File: config.mk
export PLATFORM = ihp-sg13g2
export DESIGN_NAME = mips_bus_sequencer
export DESIGN_NICKNAME = d
export VERILOG_FILES = /design/src/rtl/mips_bus_pkg.sv /design/src/rtl/mips_avalon_port.sv /design/src/rtl/mips_bus_sequencer.sv
export SDC_FILE = /design/constraint.sdc
export NUM_CORES = 1
export LEC_CHECK = 0
export BUFFER_PORTS_ARGS = -buffer_cell sg13g2_buf_2
export CAP_MARGIN = 20
export CORE_MARGIN = 20
export CORE_UTILIZATION = 52
export DETAILED_ROUTE_END_ITERATION = 16
export GPL_ROUTABILITY_DRIVEN = 0
export PLACE_DENSITY = 0.81
export SYNTH_ARGS = -nofsm -noshare
export SYNTH_HDL_FRONTEND = slang
export SYNTH_HIERARCHICAL = 1
export SYNTH_SLANG_ARGS = --single-unit
File: constraint.sdc
create_clock -name clk -period 1.3 [get_ports clk]
set_input_delay 0.13 -clock clk [delete_from_list [all_inputs] [get_ports clk]]
set_output_delay 0.13 -clock clk [all_outputs]
set_load 0.005 [all_outputs]
File: src/rtl/mips_bus_pkg.sv
// Shared types for the MIPS bus sequencer: FSM states, memory-op kinds and
// the full-word byteenable constant.
package mips_bus_pkg;

   typedef enum logic [2:0] {
      FETCH  = 3'd0,
      EXEC   = 3'd1,
      MEM    = 3'd2,
      COMMIT = 3'd3,
      HALTED = 3'd4
   } bus_state_t;

   typedef enum logic [1:0] {
      NONE = 2'd0,
      RD   = 2'd1,
      WR   = 2'd2
   } mem_op_t;

   localparam logic [3:0] BE_ALL = 4'hF;

   // A store takes precedence when the decoder flags both kinds of access.
   function automatic mem_op_t decode_op(input logic rd_i, input logic wr_i);
      if (wr_i) begin
         return WR;
      end else if (rd_i) begin
         return RD;
      end else begin
         return NONE;
      end
   endfunction

endpackage

File: src/rtl/mips_avalon_port.sv
// Avalon master mux: selects fetch or data-access signals from the sequencer
// state and holds address/byteenable/writedata steady while the slave stalls.
module mips_avalon_port
   import mips_bus_pkg::*;
#(
   parameter logic [3:0] FETCH_BE = BE_ALL
) (
   input  logic        clk,
   input  logic        reset,
   input  bus_state_t  state_i,
   input  mem_op_t     mem_op_i,
   input  logic [31:0] pc_i,
   input  logic [31:0] data_addr_i,
   input  logic [31:0] store_data_i,
   input  logic [3:0]  store_be_i,
   input  logic        waitrequest_i,
   output logic [31:0] address_o,
   output logic        read_o,
   output logic        write_o,
   output logic [3:0]  byteenable_o,
   output logic [31:0] writedata_o
);

   logic        rd_s;
   logic        wr_s;
   logic [31:0] addr_s;
   logic [3:0]  be_s;
   logic [31:0] wd_s;
   logic        hold_d;
   logic        hold_q;
   logic [31:0] addr_q;
   logic [3:0]  be_q;
   logic [31:0] wd_q;

   always_comb begin
      rd_s   = 1'b0;
      wr_s   = 1'b0;
      addr_s = 32'h0000_0000;
      be_s   = 4'h0;
      wd_s   = 32'h0000_0000;
      case (state_i)
         FETCH: begin
            rd_s   = 1'b1;
            addr_s = pc_i;
            be_s   = FETCH_BE;
         end
         MEM: begin
            case (mem_op_i)
               RD: begin
                  rd_s   = 1'b1;
                  addr_s = data_addr_i;
                  be_s   = FETCH_BE;
               end
               WR: begin
                  wr_s   = 1'b1;
                  addr_s = data_addr_i;
                  be_s   = store_be_i;
                  wd_s   = store_data_i;
               end
               default: begin
                  rd_s = 1'b0;
               end
            endcase
         end
         default: begin
            rd_s = 1'b0;
         end
      endcase
   end

   // A stalled cycle arms the hold so the next cycle replays the captured beat.
   assign hold_d = (rd_s | wr_s) & waitrequest_i;

   always_ff @(posedge clk) begin
      if (reset) begin
         hold_q <= 1'b0;
         addr_q <= 32'h0000_0000;
         be_q   <= 4'h0;
         wd_q   <= 32'h0000_0000;
      end else begin
         hold_q <= hold_d;
         if (!hold_q) begin
            addr_q <= addr_s;
            be_q   <= be_s;
            wd_q   <= wd_s;
         end
      end
   end

   assign address_o    = hold_q ? addr_q : addr_s;
   assign byteenable_o = hold_q ? be_q   : be_s;
   assign writedata_o  = hold_q ? wd_q   : wd_s;
   assign read_o       = rd_s & ~reset;
   assign write_o      = wr_s & ~reset;

endmodule

File: src/rtl/mips_bus_sequencer.sv
// Multi-cycle FETCH/EXEC/MEM/COMMIT sequencer sharing one Avalon port between
// instruction fetch and data access; architectural writes happen only in COMMIT.
module mips_bus_sequencer
   import mips_bus_pkg::*;
#(
   parameter logic [3:0] FETCH_BE = BE_ALL
) (
   input  logic        clk,
   input  logic        reset,
   input  logic [31:0] pc,
   input  logic [31:0] data_addr,
   input  logic [31:0] store_data,
   input  logic [3:0]  store_be,
   input  logic        data_read,
   input  logic        data_write,
   input  logic        halt,
   output logic [31:0] address,
   output logic        read,
   output logic        write,
   output logic [3:0]  byteenable,
   output logic [31:0] writedata,
   input  logic        waitrequest,
   input  logic [31:0] readdata,
   output logic [31:0] instr_reg,
   output logic [31:0] load_data,
   output logic        pc_wren,
   output logic        reg_commit,
   output logic        active
);

   bus_state_t  state_q, state_d;
   mem_op_t     mem_op_q, mem_op_d;
   logic [31:0] instr_q, instr_d;
   logic [31:0] load_q, load_d;

   always_comb begin
      state_d  = state_q;
      mem_op_d = mem_op_q;
      instr_d  = instr_q;
      load_d   = load_q;
      case (state_q)
         FETCH: begin
            if (!waitrequest) begin
               instr_d = readdata;
               state_d = EXEC;
            end else begin
               state_d = FETCH;
            end
         end
         EXEC: begin
            mem_op_d = decode_op(data_read, data_write);
            if (mem_op_d == NONE) begin
               state_d = COMMIT;
            end else begin
               state_d = MEM;
            end
         end
         MEM: begin
            if (!waitrequest) begin
               if (mem_op_q == RD) begin
                  load_d = readdata;
               end else begin
                  load_d = load_q;
               end
               state_d = COMMIT;
            end else begin
               state_d = MEM;
            end
         end
         COMMIT: begin
            if (halt) begin
               state_d = HALTED;
            end else begin
               state_d = FETCH;
            end
         end
         HALTED: begin
            state_d = HALTED;
         end
         default: begin
            state_d = FETCH;
         end
      endcase
   end

   always_ff @(posedge clk) begin
      if (reset) begin
         state_q  <= FETCH;
         mem_op_q <= NONE;
         instr_q  <= 32'h0000_0000;
         load_q   <= 32'h0000_0000;
      end else begin
         state_q  <= state_d;
         mem_op_q <= mem_op_d;
         instr_q  <= instr_d;
         load_q   <= load_d;
      end
   end

   mips_avalon_port #(
      .FETCH_BE (FETCH_BE)
   ) u_port (
      .clk           (clk),
      .reset         (reset),
      .state_i       (state_q),
      .mem_op_i      (mem_op_q),
      .pc_i          (pc),
      .data_addr_i   (data_addr),
      .store_data_i  (store_data),
      .store_be_i    (store_be),
      .waitrequest_i (waitrequest),
      .address_o     (address),
      .read_o        (read),
      .write_o       (write),
      .byteenable_o  (byteenable),
      .writedata_o   (writedata)
   );

   assign instr_reg  = instr_q;
   assign load_data  = load_q;
   assign pc_wren    = (state_q == COMMIT);
   assign reg_commit = (state_q == COMMIT);
   assign active     = (state_q != HALTED) && !reset;

endmodule

Yosys cells after proc, flatten, opt, wreduce, memory -nomap -nowiden
Cells that the tools add are included.

storage, ports and cells
  bits in registers = 138
  bits of input ports = 138
  output and inout port bits = 137

operators by class
  eq/ne operators = 7
  multiplexer cells = 21
  bitwise operators = 6
  reductions and logical operators = 7

operators by type and width
  cell                                                                   number
  32-bit 2-to-1 mux                                                      5
  32-bit case mux with 2 select lines                                    1
  4-bit case mux with 2 select lines                                     2
  3-bit case mux with 5 select lines                                     1
  1-bit 2-to-1 mux                                                       7
  3-bit by 2-bit equality test with 1-bit output, second input constant  2
  2-bit 2-to-1 mux                                                       2
  4-bit 2-to-1 mux                                                       1
  1-bit bitwise AND                                                      3
  3-bit by 1-bit equality test with 1-bit output, second input constant  1
  3-bit equality test, second input constant                             1
  3-bit logical NOT                                                      1
  3-bit 2-to-1 mux                                                       1
  3-bit inequality test, second input constant                           1
  3-bit AND reduction                                                    1
  2-bit by 1-bit equality test with 1-bit output, second input constant  1
  2-bit equality test, second input constant                             1
  2-bit logical NOT                                                      1
  1-bit inverter                                                         2
  1-bit case mux with 2 select lines                                     1
  2-bit AND reduction                                                    1
  2-bit OR reduction                                                     1
  1-bit logical AND                                                      1
  1-bit logical NOT                                                      1
  1-bit bitwise OR                                                       1

Longest topological paths before layout
  word-level depth = 6
  mapped depth = 6
  depth with buffers taken out = 3

Hierarchy
The synthesis kept the hierarchy.

by module, submodules not included
  module              times used  cells an instance  area each (µm²)  sequential area each (µm²)
  mips_avalon_port    1           492                7659.2           3380.2
  mips_bus_sequencer  1           313                5826.0           3380.2

Worst setup path after synthesis
Ideal clock, no wire load.

  path kind = register to register
  start = register state_q[2]
  end = register load_q[10], in the netlist load_data[10]
  setup time = 0.122 ns
  arrival time = 1.071 ns
  required time = 1.178 ns
  setup slack = 0.107 ns
  cell stages (with the launch flop) = 6
  buffers on the path = 2
  path through = dfrbpq_1 buf_8 or2_1 nor4_2 buf_8 mux2_1

between the ends
  longest elaborated chain between the ends = 2

ends and longest elaborated chain
  what                                            line                      text
  start: declaration                              mips_bus_sequencer.sv:31  bus_state_t state_q, state_d;
  start signal: assignment                        mips_bus_sequencer.sv:93  state_q <= state_d;
  3-bit by 2-bit equality test with 1-bit output  mips_bus_sequencer.sv:41  case (state_q)
  3-bit AND reduction (no source line)            --
  end signal: assignment                          mips_bus_sequencer.sv:96  load_q <= load_d;
  end: declaration                                mips_bus_sequencer.sv:34  logic [31:0] load_q, load_d;

Every way passes these cells.
A chain may end at the register's enable or synchronous reset.

Worst setup path in the final report
  start = register mem_op_q[1]
  end = output port address[24]

between the ends
  longest elaborated chain between the ends = 5
  elaborated cells between the ends (all ways) = 6

ends and longest elaborated chain
  what                                                                                   line                      text
  start: declaration                                                                     mips_bus_sequencer.sv:32  mem_op_t mem_op_q, mem_op_d;
  start signal: assignment                                                               mips_bus_sequencer.sv:94  mem_op_q <= mem_op_d;
  2-bit by 1-bit equality test with 1-bit output or 2-bit equality test (tied branches)  mips_avalon_port.sv:48    case (mem_op_i)
  2-bit OR reduction (no source line) (*)                                                --
  32-bit 2-to-1 mux (*)                                                                  mips_avalon_port.sv:48
  32-bit case mux with 2 select lines (*)                                                mips_avalon_port.sv:41    case (state_i)
  32-bit 2-to-1 mux (*)                                                                  --
  end: declaration                                                                       mips_bus_sequencer.sv:17  output logic [31:0] address,

Mark *: on every way between the ends. The rest lies on a longest branch, timed or not.

==> metrics.cfg <==
[critical_path]
crit_arrival_ns = 1.48
crit_slowest_cell = nand4_1
critical_path_class = flop to primary output
path_cells = xor2_1 > buf_8 > buf_1 > nand4_1 > a22oi_1 > buf_2
cp_data_required_time_ns = 1.17
crit_fanout = 6
critPathLaunchType = flop
cp_slowest_stage_delay_ns = 0.22
worstSetupEndpointType = primary output

[logic_synthesis]
postSynthAreaPerCell_um2 = 16.8
synth_mux_area_frac = 0.0433
synth_most_common_cell = dfrbpq_1
synth_simple_gate_area_frac = 0.230
synthesis.instances = 805
synth_top_area_frac = 0.501
ys_dominant_reg_cell = dfrbpq_1
synth_area_mm2 = 0.0135
yosys-top-cells-area = dfrbpq_1 50%, nand2_1 7.2%, a21oi_1 6.9%
yosysSeqAreaShare = 0.501
synth_comb_area_leader = simple AND/OR/NAND/NOR gates
synth_commonest_cells = 138 x dfrbpq_1, 134 x nand2_1, 102 x a21oi_1
synth_compound_area_frac = 0.132
synth-xor-area-share = 0.00215
ys_types = 31
synth_area_leader_cell = dfrbpq_1
yosys_warnings = 4
synth_seq_cells = 138

[route]
drc = 0
routed_via_density = 6.04
wl_per_cell_um = 30.2
postRouteAntennaNets = 0
first_iter_violations = 944
vias = 9305
dr.pass1.iters = 5
drt-total-wl_um = 46500

[final_layout]
final_cells = 1541
drive_gt1_frac = 0.290
multi_input_area_mm2 = 0.00559
fillers = 770
seq_area_mm2 = 0.00677
final_core_util = 0.866
syn_to_final_growth_pct = 59.9
fin_nets = 1671
num_antenna_cells = 0

[die]
die-area_mm2 = 0.0404
die_width_um = 201
initial_core_util = 0.541
io_pins = 275
die_y_um = 201
coreArea_mm2 = 0.0249
taps = 0
fp-row-count = 41

[timing]
period_needed_ns = 1.61
max_freq_mhz = 620
hold_violations = 0
setup_viol = 77
fin_crit_sh = 1.24
report.final.slew_viol_count = 0
hold_ws_ns = 0.0264
slew_headroom = 0.899
rsz0062_at_grt = true
fin_worst_skew_ns = 0.0102
drv_fanout = 1
worst_slack_ns = -0.314
worst_slew_pin_slew_ns = 0.254

[place]
dp.cells = 1275
dp_hpwl_um = 27900
pre_cts_ws_ns = 0.0377
port_buffers = 274

[outcome]
violations = fanout limit, setup timing
outcome = finished with violations

[clocking]
clock_sinks = 138
clk_path_buf_depth = 3
htree_levels = 5
cts_buffers = 49
root_buffer = buf_8
clk_pin_slew_ns = 0.03
insertion_delay_ns = 0.37
cts_tree = done

[global_route]
overflow = 0
grt_pass1_vias = 8851
grt_antenna_before_repair = 0
grt_max_degree = 17
grt_pass1_wl_um = 66200
grtUsageTotal = 0.146

[flow_run]
maxCapViolations = 0

[power_and_ir_drop]
p_leak_nw = 434
p_total_w = 0.0131
power.density_mw_per_mm2 = 609
peakVddDrop_mv = 11.8

[hold_path]
worstHoldPathType = input pin to flop

==> metrics by stage <==
stage / TNS, ns / instance area [µm²]
5_1_grt: -16.63 / 21600
2_1_floorplan: 0 / 14500
4_1_cts: -7.53 / 21300
6_report: -10.18 / 21600
3_5_place_dp: 0 / 17300
3_3_place_gp: 0 / 17300
==> where the power goes <==
group / total [W] / switching [W] / internal, W
clock: 0.00534 / 0.00167 / 0.00367
sequential: 0.00606 / 0.0000614 / 0.00600
combinational: 0.00173 / 0.000892 / 0.000841
total: 0.0131 / 0.00262 / 0.0105
==> kinds of logic after synthesis <==
kind of cell	Yosys count
AOI/OAI and AO/OA	171
and+or+nand+nor	345
muxes	32
buffers and inverters	115
other	2
DFF	138
xor gates and xnor gates	2
==> cell type report <==
class                      instances  share of cell area
sequential                       138               0.314
clock inverter                    10             0.00252
inverter                          34             0.00858
timing repair buffer             622               0.300
multi-input combinational        550               0.259
tie                              138              0.0464
clock buffer                      49              0.0697
==> worst paths after layout <==
check                                  from  slack (ns)                end  cells after the start
worst max register to register  mem_op_q[1]       -0.27  u_port/addr_q[10]                     12
worst min-delay path                  pc[4]        0.03   u_port/addr_q[4]                      3
worst max-delay path            mem_op_q[1]       -0.31        address[24]                      6
worst min register to register   state_q[2]        0.28         state_q[1]                      1
==> cells in the final DEF (no fill, tap or decap), types with 5 or more instances in the layout <==
cell type / synthesis / layout
a21oi_1: 102 / 89
a21oi_2: 0 / 13
a221oi_1: 32 / 32
a22oi_1: 32 / 32
buf_1: 50 / 204
buf_16: 1 / 24
buf_2: 4 / 316
buf_4: 4 / 11
buf_8: 22 / 66
dfrbpq_1: 138 / 132
dfrbpq_2: 0 / 6
dlygate4sd3_1: 0 / 50
inv_1: 34 / 44
mux2_1: 30 / 30
nand2_1: 134 / 134
nand3_1: 10 / 10
nand3b_1: 6 / 6
nand4_1: 64 / 64
nor2b_1: 99 / 97
o21ai_1: 5 / 5
or2_1: 6 / 5
or4_1: 10 / 9
tiehi: 2 / 138
==> worst max-delay path: cells and delay by family, from the launching register on <==
family	cells	cell delay (ns)
and+or+nand+nor	1	0.22
buffers and inverters	3	0.36
xor gates and xnor gates	1	0.15
AOI/OAI and AO/OA	1	0.20
DFF	1	0.19
==> repair_timing <==
action	in CTS	in global routing
resized for setup	81	52
hold buffers	50	1
setup buffers	166	51
pin swaps	94	63
endpoints found under the setup margin	73	118
hold endpoints to repair	48	1
==> layer usage <==
layer / share of wire / up-vias / routed length (µm) / track usage
Metal3: 0.39 / 707 / 18000 / 0.194
Metal5: 0.0034 / - / 156 / 0.000526
Metal4: 0.11 / 22 / 4920 / 0.0189
Metal1: - / 4273 / - / -
Metal2: 0.50 / 4303 / 23500 / 0.396
No activity file was read; power rests on OpenSTA's default activity.
